**config.mk**
```make
export PLATFORM = ihp-sg13g2
export DESIGN_NAME = cam_capture_ctrl_flat
export DESIGN_NICKNAME = d
export VERILOG_FILES = /design/src/rtl/cam_pkg.sv /design/src/rtl/cam_capture_ctrl_if.sv /design/src/rtl/cam_btn_sync.sv /design/src/rtl/cam_capture_ctrl.sv /design/src/flat_wrapper.sv
export SDC_FILE = /design/constraint.sdc
export NUM_CORES = 1
export LEC_CHECK = 0
export ABC_CLOCK_PERIOD_IN_PS = 3100
export BUFFER_PORTS_ARGS = -buffer_cell sg13g2_buf_4
export CORE_UTILIZATION = 34
export CTS_CLUSTER_SIZE = 8
export DETAILED_ROUTE_END_ITERATION = 7
export HOLD_SLACK_MARGIN = 0.05
export MAX_ROUTING_LAYER = Metal4
export PLACE_DENSITY_LB_ADDON = 0.05
export SKIP_LAST_GASP = 1
export SYNTH_ARGS = -nofsm -noshare
export SYNTH_HDL_FRONTEND = slang
export SYNTH_SLANG_ARGS = --single-unit
```
**constraint.sdc**
```tcl
create_clock -name pclk -period 3.1 [get_ports pclk]
set_input_delay 0 -clock pclk [delete_from_list [all_inputs] [get_ports pclk]]
set_output_delay 0 -clock pclk [all_outputs]
set_load 0.01 [all_outputs]
```
**src/rtl/cam_pkg.sv**
```systemverilog
// Shared encodings and frame geometry for the OV7670 capture controller.
package cam_pkg;
    typedef enum logic [1:0] {
        ST_IDLE    = 2'd0,
        ST_ARM     = 2'd1,
        ST_CAPTURE = 2'd2,
        ST_FROZEN  = 2'd3
    } state_t;

    typedef enum logic {
        MODE_SNAP  = 1'b0,
        MODE_VIDEO = 1'b1
    } mode_t;

    localparam int FRAME_W       = 160;
    localparam int FRAME_H       = 120;
    localparam int CAM_MEM_DEPTH = FRAME_W * FRAME_H;

    localparam logic [2:0] LED_FRAMES = 3'd1;
    localparam logic [2:0] LED_LINES  = 3'd2;
    localparam logic [2:0] LED_PIXELS = 3'd3;
    localparam logic [2:0] LED_LPX    = 3'd4;
    localparam logic [2:0] LED_STATUS = 3'd7;
endpackage

```
**src/rtl/cam_capture_ctrl_if.sv**
```systemverilog
// Camera timing / pixel-writer handshake between the capture controller and the writer.
interface cam_capture_ctrl_if;
    logic vsync;
    logic href;
    logic px_wr_in;
    logic cap_en;
    logic frame_start;
    logic frame_done;

    modport master (input vsync, href, px_wr_in, output cap_en, frame_start, frame_done);
    modport slave  (output vsync, href, px_wr_in, input cap_en, frame_start, frame_done);
endinterface

```
**src/rtl/cam_btn_sync.sv**
```systemverilog
// Two-flop synchronizer plus rising-edge detect: one-cycle press pulse per button press.
module cam_btn_sync (
    input  logic clk,
    input  logic rst,
    input  logic i_btn,
    output logic o_press
);
    logic r_meta, r_sync, r_prev;

    always_ff @(posedge clk or posedge rst) begin
        if (rst) begin
            r_meta <= 1'b0;
            r_sync <= 1'b0;
            r_prev <= 1'b0;
        end else begin
            r_meta <= i_btn;
            r_sync <= r_meta;
            r_prev <= r_sync;
        end
    end

    assign o_press = r_sync & ~r_prev;
endmodule

```
**src/rtl/cam_capture_ctrl.sv**
```systemverilog
// Frame capture sequencer: snapshot / continuous / decimated video, pixel and frame counters.
// Optional line statistics on the debug leds when CAM_CTRL_LINE_STATS_EN is defined.
module cam_capture_ctrl
    import cam_pkg::*;
#(
    parameter int AW        = 15,
    parameter int MEM_DEPTH = CAM_MEM_DEPTH,
    parameter int SKIP_W    = 3
) (
    input  logic              pclk,
    input  logic              rst,
    cam_capture_ctrl_if.master cam,
    input  logic              btn_snap,
    input  logic              btn_video,
    input  logic              btn_stop,
    input  logic [SKIP_W-1:0] skip_n,
    input  logic [2:0]        option,
    output logic [1:0]        state_o,
    output logic [7:0]        frame_cnt,
    output logic              overflow,
    output logic [15:0]       leds
);
    localparam logic [AW-1:0] DEPTH = AW'(MEM_DEPTH);

    logic w_snap_p, w_video_p, w_stop_p;
    logic w_snap, w_video, w_stop;
    logic r_vs_q, w_vs_fall, w_vs_rise;

    state_t            r_state, w_state_nxt;
    mode_t             r_mode, w_mode_nxt;
    logic [SKIP_W-1:0] r_skip_cnt, w_skip_nxt;
    logic              w_start_nxt, w_done_nxt, w_arm_entry;

    logic              r_cap_en, r_frame_start, r_frame_done;
    logic [7:0]        r_frame_cnt;
    logic [AW-1:0]     r_px_cnt;
    logic              r_overflow;
    logic [15:0]       r_leds;

    cam_btn_sync u_sync_snap  (.clk(pclk), .rst(rst), .i_btn(btn_snap),  .o_press(w_snap_p));
    cam_btn_sync u_sync_video (.clk(pclk), .rst(rst), .i_btn(btn_video), .o_press(w_video_p));
    cam_btn_sync u_sync_stop  (.clk(pclk), .rst(rst), .i_btn(btn_stop),  .o_press(w_stop_p));

    assign w_stop  = w_stop_p;
    assign w_snap  = w_snap_p & ~w_stop_p;
    assign w_video = w_video_p & ~w_stop_p & ~w_snap_p;

    assign w_vs_fall = r_vs_q & ~cam.vsync;
    assign w_vs_rise = ~r_vs_q & cam.vsync;

    always_ff @(posedge pclk or posedge rst) begin
        if (rst) begin
            r_state <= ST_IDLE;
            r_mode  <= MODE_SNAP;
        end else begin
            r_state <= w_state_nxt;
            r_mode  <= w_mode_nxt;
        end
    end

    always_comb begin
        w_state_nxt = r_state;
        w_mode_nxt  = r_mode;
        w_skip_nxt  = r_skip_cnt;
        w_start_nxt = 1'b0;
        w_done_nxt  = 1'b0;
        case (r_state)
            ST_IDLE, ST_FROZEN: begin
                // Every fresh arm starts with no pending skips, even after a stopped video run.
                if (r_state == ST_FROZEN && w_stop) begin
                    w_state_nxt = ST_IDLE;
                end else if (w_snap) begin
                    w_mode_nxt  = MODE_SNAP;
                    w_skip_nxt  = '0;
                    w_state_nxt = ST_ARM;
                end else if (w_video) begin
                    w_mode_nxt  = MODE_VIDEO;
                    w_skip_nxt  = '0;
                    w_state_nxt = ST_ARM;
                end
            end
            ST_ARM: begin
                if (w_stop) begin
                    w_state_nxt = ST_IDLE;
                end else if (w_vs_fall) begin
                    if (r_skip_cnt == '0) begin
                        w_state_nxt = ST_CAPTURE;
                        w_start_nxt = 1'b1;
                    end else begin
                        w_skip_nxt = r_skip_cnt - SKIP_W'(1);
                    end
                end
            end
            ST_CAPTURE: begin
                if (w_stop) begin
                    w_state_nxt = ST_IDLE;
                end else if (w_vs_rise) begin
                    w_done_nxt = 1'b1;
                    if (r_mode == MODE_SNAP) begin
                        w_state_nxt = ST_FROZEN;
                    end else begin
                        w_state_nxt = ST_ARM;
                        w_skip_nxt  = skip_n;
                    end
                end
            end
            default: w_state_nxt = ST_IDLE;
        endcase
    end

    assign w_arm_entry = (w_state_nxt == ST_ARM) && (r_state != ST_ARM);

    always_ff @(posedge pclk or posedge rst) begin
        if (rst) begin
            r_vs_q        <= 1'b0;
            r_skip_cnt    <= '0;
            r_cap_en      <= 1'b0;
            r_frame_start <= 1'b0;
            r_frame_done  <= 1'b0;
            r_frame_cnt   <= '0;
        end else begin
            r_vs_q        <= cam.vsync;
            r_skip_cnt    <= w_skip_nxt;
            r_cap_en      <= (w_state_nxt == ST_CAPTURE);
            r_frame_start <= w_start_nxt;
            r_frame_done  <= w_done_nxt;
            if (w_done_nxt)
                r_frame_cnt <= r_frame_cnt + 8'd1;
        end
    end

    // Pixel count saturates at the buffer depth; further strobes only raise the sticky flag.
    always_ff @(posedge pclk or posedge rst) begin
        if (rst) begin
            r_px_cnt   <= '0;
            r_overflow <= 1'b0;
        end else begin
            if (w_start_nxt) begin
                r_px_cnt <= '0;
            end else if (r_state == ST_CAPTURE && cam.px_wr_in) begin
                if (r_px_cnt < DEPTH)
                    r_px_cnt <= r_px_cnt + AW'(1);
                else
                    r_overflow <= 1'b1;
            end
            if (w_arm_entry)
                r_overflow <= 1'b0;
        end
    end

`ifdef CAM_CTRL_LINE_STATS_EN
    logic        r_href_q, w_href_rise;
    logic [15:0] r_line_cnt, r_lpx_cnt, r_last_lines, r_last_lpx;

    assign w_href_rise = cam.href & ~r_href_q;

    always_ff @(posedge pclk or posedge rst) begin
        if (rst) begin
            r_href_q     <= 1'b0;
            r_line_cnt   <= '0;
            r_lpx_cnt    <= '0;
            r_last_lines <= '0;
            r_last_lpx   <= '0;
        end else begin
            r_href_q <= cam.href;
            if (w_start_nxt) begin
                r_line_cnt <= '0;
                r_lpx_cnt  <= '0;
            end else if (r_cap_en) begin
                if (w_href_rise) begin
                    r_line_cnt <= r_line_cnt + 16'd1;
                    r_lpx_cnt  <= {15'd0, cam.px_wr_in};
                end else if (cam.px_wr_in) begin
                    r_lpx_cnt <= r_lpx_cnt + 16'd1;
                end
            end
            if (w_done_nxt) begin
                r_last_lines <= r_line_cnt;
                r_last_lpx   <= r_lpx_cnt;
            end
        end
    end
`else
    logic w_unused_href;
    assign w_unused_href = cam.href;
`endif

    // Unselected option codes keep whatever was last displayed.
    always_ff @(posedge pclk or posedge rst) begin
        if (rst) begin
            r_leds <= '0;
        end else begin
            case (option)
                LED_FRAMES: r_leds <= {8'h00, r_frame_cnt};
                LED_PIXELS: r_leds <= {{(16-AW){1'b0}}, r_px_cnt};
                LED_STATUS: r_leds <= {r_overflow, 5'b0, state_o, r_frame_cnt};
`ifdef CAM_CTRL_LINE_STATS_EN
                LED_LINES:  r_leds <= r_last_lines;
                LED_LPX:    r_leds <= r_last_lpx;
`endif
                default:    r_leds <= r_leds;
            endcase
        end
    end

    assign state_o         = r_state;
    assign frame_cnt       = r_frame_cnt;
    assign overflow        = r_overflow;
    assign leds            = r_leds;
    assign cam.cap_en      = r_cap_en;
    assign cam.frame_start = r_frame_start;
    assign cam.frame_done  = r_frame_done;
endmodule

```
**src/flat_wrapper.sv**
```systemverilog
// flat-port wrapper written by rule: the top's interface ports become plain ports
module cam_capture_ctrl_flat import cam_pkg::*;
#(
    parameter int AW        = 15,
    parameter int MEM_DEPTH = CAM_MEM_DEPTH,
    parameter int SKIP_W    = 3
)
  (pclk, rst, btn_snap, btn_video, btn_stop, skip_n, option, state_o, frame_cnt, overflow, leds, cam_vsync, cam_href, cam_px_wr_in, cam_cap_en, cam_frame_start, cam_frame_done);
  cam_capture_ctrl_if cam_i ();
  input  logic pclk;
  input  logic rst;
  input  logic btn_snap;
  input  logic btn_video;
  input  logic btn_stop;
  input  logic [SKIP_W-1:0] skip_n;
  input  logic [2:0] option;
  output logic [1:0] state_o;
  output logic [7:0] frame_cnt;
  output logic overflow;
  output logic [15:0] leds;
  input wire logic [$bits(cam_i.vsync)-1:0] cam_vsync;
  input wire logic [$bits(cam_i.href)-1:0] cam_href;
  input wire logic [$bits(cam_i.px_wr_in)-1:0] cam_px_wr_in;
  output wire logic [$bits(cam_i.cap_en)-1:0] cam_cap_en;
  output wire logic [$bits(cam_i.frame_start)-1:0] cam_frame_start;
  output wire logic [$bits(cam_i.frame_done)-1:0] cam_frame_done;
  assign cam_i.vsync = cam_vsync;
  assign cam_i.href = cam_href;
  assign cam_i.px_wr_in = cam_px_wr_in;
  assign cam_cap_en = cam_i.cap_en;
  assign cam_frame_start = cam_i.frame_start;
  assign cam_frame_done = cam_i.frame_done;
  cam_capture_ctrl #(.AW(AW), .MEM_DEPTH(MEM_DEPTH), .SKIP_W(SKIP_W)) u_core (.pclk(pclk), .rst(rst), .cam(cam_i), .btn_snap(btn_snap), .btn_video(btn_video), .btn_stop(btn_stop), .skip_n(skip_n), .option(option), .state_o(state_o), .frame_cnt(frame_cnt), .overflow(overflow), .leds(leds));
endmodule
```
==> flow_metrics.env, run 1 <==
export IMPL_status="finished, violations left"
export IMPL_failing_checks="fanout limit"
export IMPL_synth_largest_type_area_fraction_pct=54.39
export IMPL_dr_wl_metal4_um=140
export IMPL_worst_clock_skew_ns=0.003723
export IMPL_minimum_clock_period_ns=1.511
export IMPL_grt_pass1_vias=2444
export IMPL_metal2_length_mm=4.883
export IMPL_timing_max_slew_rel_slack_pct=83.06
export IMPL_fill_cells=912
export IMPL_overflow=0
export IMPL_dp_cells=341
export IMPL_design_portCount=44
export IMPL_h_tree_depth=4
export IMPL_gr_usage_all_layers_pct=7.501
export IMPL_clkLatencyLatePin_ns=0.33
export IMPL_wl_per_cell_um=25.17
export IMPL_ys_ff_latch=59
export IMPL_final_count_of_hold_timing_violations=0
export IMPL_yosys_top_cells_area="sg13g2_dfrbpq_1 (54%), sg13g2_mux2_1 (5.8%), sg13g2_a21oi_1 (4.6%)"
export IMPL_leakage_nw=571.1
export IMPL_grt_first_pass_wirelength_mm=15.48
export IMPL_drt_drc_violations_left=0
export IMPL_antennaDiodeCount=0
export IMPL_postSynthNetCount=302
export IMPL_synth_cell_area_um2=5314
export IMPL_arrival_ns=1.73
export IMPL_critPathMaxFanout=8
export IMPL_period_share_pct=48.73
export IMPL_dieArea_um2=25610
export IMPL_setup_repair_after_global_routing_missed_its_margin="no"
export IMPL_share_of_synthesized_area_occupied_by_flip_flops_and_latches_pct=54.39
export IMPL_fin_cells=377
export IMPL_startpoint_type="flip-flop"
export IMPL_numCtsBuffers=17
export IMPL_fraction_of_final_layout_cells_sized_beyond_drive_strength_1_pct=17.77
export IMPL_fanout_violations=1
export IMPL_fp_dieW_um=160.0
export IMPL_holdPathStages=2
export IMPL_worst_setup_path_end_kind="flip-flop"
export IMPL_ys_types=33
export IMPL_place_congestion=0.5871
export IMPL_setup_worst_path_class="reg -> reg"
export IMPL_numPortBuffers=42
export IMPL_timing_final_max_slew_violations=0
export IMPL_drt_iter0_markers=111
export IMPL_max_vdd_ir_drop_uv=4033
export IMPL_antenna_found_initial=0
export IMPL_vias=2287
export IMPL_report_final_setup_viol=0
export IMPL_drt_total_wl_mm=9.490
export IMPL_tritoncts_num_sinks=59
export IMPL_clock_fmax_mhz=661.9
export IMPL_core_area_um2=15040
export IMPL_die_height_um=160.0
export IMPL_well_taps=0
export IMPL_worst_slew_pin_slew_ns=0.4247
export IMPL_avgViaCountPerCell=6.066
export IMPL_antenna_left=0
export IMPL_areaGrowthSynthToFinish_pct=23.56
export IMPL_ff2ff_path_depth=6
export IMPL_power_density_nw_per_um2=368.9
export IMPL_critPathLaunch="u_core.r_skip_cnt[0]"
export IMPL_ys_warnings_count=1
export IMPL_power_w=0.002423
export IMPL_maximum_number_of_pins_on_one_net_before_global_route_repair=17
export IMPL_worstPathRequired_ns=3.32
export IMPL_placement_rows=32
export IMPL_cts_max_path_buffers=2
export IMPL_floorplan_initialDensity_pct=35.34
export IMPL_cts_setup_buffers=0
export IMPL_regToRegStartpoint="u_core.r_skip_cnt[0]"
export IMPL_maxCapViolCount=0
export IMPL_post_synth_cell_area_avg_um2=18.45
export IMPL_hpwlAfterDp_mm=7.195
export IMPL_clk_pin_slew_worst_paths_ns=0.03
export IMPL_class_of_the_tightest_hold_or_removal_check="in -> reg"
export IMPL_synth_cells=288
export IMPL_metal3WireLength_mm=4.466
export IMPL_finalCoreUtilization_pct=43.67
export IMPL_hold_path_startpoint="btn_snap"
export IMPL_yosys_area_top_type="sg13g2_dfrbpq_1"
export IMPL_drt_pass1_iter_count=4
export IMPL_finish_net_count=388
export IMPL_cts_root_buf="sg13g2_buf_4"
export IMPL_tritoncts="done"
export IMPL_setup_tns_ns=0
-- sequential cells by signal, indices dropped and copies added (netlist names), 2 cells and up --
| name | cells |
|---|---|
| u_core.leds | 16 |
| u_core.r_skip_cnt | 3 |
| u_core.r_px_cnt | 15 |
| u_core.frame_cnt | 8 |
| u_core.state_o | 2 |
-- stage by stage --
stage               hold slack (ns)  cell area, um2  setup WS (ns)
floorplan                   0.03223            5314          1.857
global placement            0.09192            5919          1.585
detailed placement          0.09209            5919          1.595
CTS                          0.1169            6566          1.575
global route                 0.1019            6566          1.456
finish                       0.1322            6566          1.589
-- worst paths after layout --
check                           slack, ns                   endpoint
worst max-delay path                 1.59        u_core.r_px_cnt[13]
worst min-delay path                 0.13  u_core.u_sync_snap.r_meta
worst max register to register       1.59        u_core.r_px_cnt[13]
worst min register to register       0.19  u_core.u_sync_stop.r_sync
max in group asynchronous            2.04        u_core.r_px_cnt[11]
min in group asynchronous            0.31  u_core.u_sync_snap.r_meta
-- placed cells by master (no fill, tap or decap) --
| cell type | Yosys | final |
|---|---|---|
| sg13g2_mux2_1 | 17 | 17 |
| sg13g2_a21oi_1 | 27 | 27 |
| sg13g2_or3_1 | 1 | 1 |
| sg13g2_nand4_1 | 6 | 6 |
| sg13g2_nor2b_2 | 2 | 2 |
| sg13g2_and4_1 | 2 | 2 |
| sg13g2_nand2_1 | 13 | 13 |
| sg13g2_nand3b_1 | 2 | 2 |
| sg13g2_xnor2_1 | 8 | 8 |
| sg13g2_or2_1 | 3 | 3 |
| sg13g2_dlygate4sd3_1 | 0 | 14 |
| sg13g2_and3_1 | 4 | 4 |
| sg13g2_nand2b_2 | 2 | 2 |
| sg13g2_or4_1 | 1 | 1 |
| sg13g2_a21o_1 | 16 | 16 |
| sg13g2_nor4_1 | 2 | 2 |
| sg13g2_buf_1 | 4 | 24 |
| sg13g2_a21oi_2 | 2 | 2 |
| sg13g2_a22oi_1 | 17 | 17 |
| sg13g2_a221oi_1 | 2 | 2 |
| sg13g2_buf_8 | 4 | 16 |
| sg13g2_nand3_1 | 11 | 11 |
| sg13g2_nor4_2 | 2 | 2 |
| sg13g2_buf_4 | 2 | 43 |
| sg13g2_nor2_1 | 7 | 7 |
| sg13g2_dfrbpq_1 | 59 | 59 |
| sg13g2_o21ai_1 | 11 | 11 |
| sg13g2_nand2b_1 | 3 | 3 |
| sg13g2_inv_1 | 27 | 32 |
| sg13g2_and2_1 | 8 | 8 |
| sg13g2_nor3_1 | 5 | 5 |
| sg13g2_xor2_1 | 2 | 2 |
| sg13g2_nor2b_1 | 13 | 13 |
-- cells by family after synthesis --
logic type	share of synthesized area, %
simple gates	16.05
compound gates	14.88
flops	54.39
buf+inv	6.146
mux	5.805
xor+xnor	2.732
-- cell type report --
type	instances	area, um2	share of cell area (%)
inverter	27	147.0	2.238
timing repair buffer	80	1012	15.42
clock inverter	5	27.22	0.4145
clock buffer	17	391.9	5.968
multi-input combinational	189	2097	31.94
sequential	59	2890	44.02
-- metal layers --
layer	GRT usage [%]	up-vias	part of all wire, %
Metal1	-	1234	-
Metal2	12.91	1022	51
Metal3	9.085	31	47
Metal4	0.01769	0	1.5
Metal5	-	-	0
-- Yosys cell counts (all sizes together) --
cell type,count
a21o,16
a21oi,29
a221oi,2
a22oi,17
and2,8
and3,4
and4,2
buf,13
dfrbpq,59
inv,27
mux2,17
nand2,13
nand2b,5
nand3,11
nand3b,2
nand4,6
nor2,7
nor2b,15
nor3,5
nor4,4
o21ai,11
or2,3
or3,1
or4,1
xnor2,8
xor2,2
-- repair_timing --
action	CTS	global route
resized for setup	0	0
hold buffers	14	0
hold endpoints to repair	36	0
-- worst max-delay path: stages, from the launching register on --
cell and delay, ns:
sg13g2_dfrbpq_1 0.22, sg13g2_or2_1 0.15, sg13g2_nor4_2 0.37, sg13g2_buf_1 0.24, sg13g2_buf_1 0.19, sg13g2_a21oi_1 0.10, sg13g2_mux2_1 0.12
-- where the power goes --
group	internal, W	total (W)	switching [W]
clock	0.000393	0.000619	0.000225
sequential	0.00126	0.00137	0.000108
combinational	0.000231	0.000438	0.000206
No activity file was read; power rests on OpenSTA's default activity.
==> run 2: changes to the inputs <==
--- a/config.mk
+++ b/config.mk
@@ -5,7 +5,7 @@
 export SDC_FILE = /design/constraint.sdc
 export NUM_CORES = 1
 export LEC_CHECK = 0
-export ABC_CLOCK_PERIOD_IN_PS = 3100
+export ABC_CLOCK_PERIOD_IN_PS = 1400
 export BUFFER_PORTS_ARGS = -buffer_cell sg13g2_buf_4
 export CORE_UTILIZATION = 34
 export CTS_CLUSTER_SIZE = 8
==> constraint.sdc (replaced) <==
create_clock -name pclk -period 1.4 [get_ports pclk]
set_input_delay 0 -clock pclk [delete_from_list [all_inputs] [get_ports pclk]]
set_output_delay 0 -clock pclk [all_outputs]
set_load 0.01 [all_outputs]
==> flow_metrics.env, run 2 (synthesis gave the netlist of run 1 again) <==
export IMPL_worst_setup_path_end_kind="flip-flop"
export IMPL_report_final_setup_viol=0
export IMPL_maxCapViolCount=0
export IMPL_clkLatencyLatePin_ns=0.33
export IMPL_drt_drc_violations_left=0
export IMPL_setup_repair_after_global_routing_missed_its_margin="no"
export IMPL_leakage_nw=563.8
export IMPL_placement_rows=32
export IMPL_startpoint_type="flip-flop"
export IMPL_max_vdd_ir_drop_uv=6673
export IMPL_slowest_stage="sg13g2_dfrbpq_1"
export IMPL_areaGrowthSynthToFinish_pct=25.71
export IMPL_gr_usage_all_layers_pct=7.698
export IMPL_tritoncts="done"
export IMPL_design_portCount=44
export IMPL_critPathMaxFanout=8
export IMPL_crit_path_frequent_cell="sg13g2_buf_1"
export IMPL_worstPathRequired_ns=1.59
export IMPL_post_cts_resize_count=0
export IMPL_cts_hold_repair_buffers=14
export IMPL_final_count_of_hold_timing_violations=0
export IMPL_tritoncts_num_sinks=59
export IMPL_clk_pin_slew_worst_paths_ns=0.03
export IMPL_well_taps=0
export IMPL_drt_iter0_markers=114
export IMPL_worst_slew_pin_slew_ns=0.3725
export IMPL_failing_checks="fanout limit"
export IMPL_clock_fmax_mhz=830.4
export IMPL_seqCellArea_um2=2890
export IMPL_cts_setup_buffers=0
export IMPL_h_tree_depth=4
export IMPL_dieArea_um2=25610
export IMPL_drt_pass1_iter_count=4
export IMPL_cts_root_buf="sg13g2_buf_4"
export IMPL_minimum_clock_period_ns=1.204
export IMPL_vias=2308
export IMPL_dr_wl_metal4_um=117
export IMPL_timing_final_max_slew_violations=0
export IMPL_setup_worst_path_class="reg -> reg"
export IMPL_layout_cell_area_non_filler_um2=6681
export IMPL_timing_max_slew_rel_slack_pct=85.14
export IMPL_wl_per_cell_um=25.03
export IMPL_floorplan_initialDensity_pct=35.34
export IMPL_power_density_nw_per_um2=807.5
export IMPL_drt_total_wl_mm=9.760
export IMPL_numPortBuffers=42
export IMPL_grt_first_pass_wirelength_mm=16.01
export IMPL_hpwlAfterDp_mm=7.440
export IMPL_worst_clock_skew_ns=0.008629
export IMPL_finish_net_count=401
export IMPL_most_used_cells_in_the_layout_excluding_fill_and_tap_cells="sg13g2_dfrbpq_1 (59), sg13g2_buf_4 (43), sg13g2_buf_1 (34), sg13g2_inv_1 (32), sg13g2_a21oi_1 (27)"
export IMPL_timing_critical_path_buf_inv=2
export IMPL_max_stage_delay_ns=0.23
export IMPL_antenna_left=0
export IMPL_overflow=0
export IMPL_cts_max_path_buffers=2
export IMPL_maximum_number_of_pins_on_one_net_before_global_route_repair=17
export IMPL_grt_pass1_vias=2474
export IMPL_detailed_place_area_um2=6033
export IMPL_metal2_length_mm=5.153
export IMPL_dp_cells=354
export IMPL_place_congestion=0.5899
export IMPL_class_of_the_tightest_hold_or_removal_check="in -> reg"
export IMPL_largest_reg_flops=16
export IMPL_avgViaCountPerCell=5.918
export IMPL_multiInputGateArea_um2=2097
export IMPL_core_area_um2=15040
export IMPL_most_common_library_cell_in_the_layout_ignoring_fill_and_taps="sg13g2_dfrbpq_1"
export IMPL_setup_tns_ns=0
export IMPL_period_share_pct=86.02
export IMPL_finalCoreUtilization_pct=44.43
export IMPL_topRoutingLayerUsed="Metal4"
export IMPL_fin_cells=390
export IMPL_die_height_um=160.0
export IMPL_arrival_ns=1.40
export IMPL_metal3WireLength_mm=4.489
export IMPL_status="finished, violations left"
export IMPL_fill_cells=906
export IMPL_fanout_violations=1
export IMPL_timing_critical_path_cells="nand3b_1, a221oi_1, buf_1, buf_1, a21o_1, a21oi_1"
export IMPL_critical_path_top_delay_family="buffers and inverters"
export IMPL_antennaDiodeCount=0
export IMPL_antenna_found_initial=0
export IMPL_numCtsBuffers=17
export IMPL_fraction_of_final_layout_cells_sized_beyond_drive_strength_1_pct=17.95
export IMPL_fp_dieW_um=160.0
-- run 2: changes by cell type in the layout (fill, tap and decap cells not counted), sizes merged --
cell,delta
buf,+13
-- run 2: metal layers --
layer | vias up | global-route usage [%]
Metal3 | 34 | 8.990
Metal2 | 1016 | 13.71
Metal5 | - | -
Metal4 | 0 | 0
Metal1 | 1258 | -
-- run 2: metrics by stage --
stage	setup slack [ns]	power (W)	hold slack, ns
detailed placement	0.1918	0.004048	0.09176
CTS	0.1762	0.005454	0.1247
floorplan	0.1573	0.003640	0.03223
finish	0.1958	0.005395	0.1399
global placement	0.2092	0.004043	0.09176
global route	0.07905	0.005683	0.1246
-- run 2: power breakdown --
part	internal, W	switching (W)
combinational	0.000538	0.000488
clock	0.000870	0.000494
sequential	0.00279	0.000219
total	0.00419	0.00120
-- run 2: worst paths after layout --
| kind | startpoint | endpoint | slack, ns | depth (start not counted) |
|---|---|---|---|---|
| worst max-delay path | u_core.state_o[0] | u_core.r_px_cnt[2] | 0.20 | 6 |
| min in group asynchronous | rst | u_core.u_sync_stop.r_sync | 0.43 | 3 |
| max in group asynchronous | rst | u_core.cam.cap_en | 0.58 | 5 |
| worst min register to register | u_core.u_sync_stop.r_meta | u_core.u_sync_stop.r_sync | 0.19 | 0 |
| worst max register to register | u_core.state_o[0] | u_core.r_px_cnt[2] | 0.20 | 6 |
| worst min-delay path | btn_snap | u_core.u_sync_snap.r_meta | 0.14 | 2 |
-- run 2: layout make-up --
type                       instances  area share (%)
clock inverter                     5          0.4074
inverter                          27           2.200
clock buffer                      17           5.866
multi-input combinational        189           31.40
sequential                        59           43.26
timing repair buffer              93           16.87
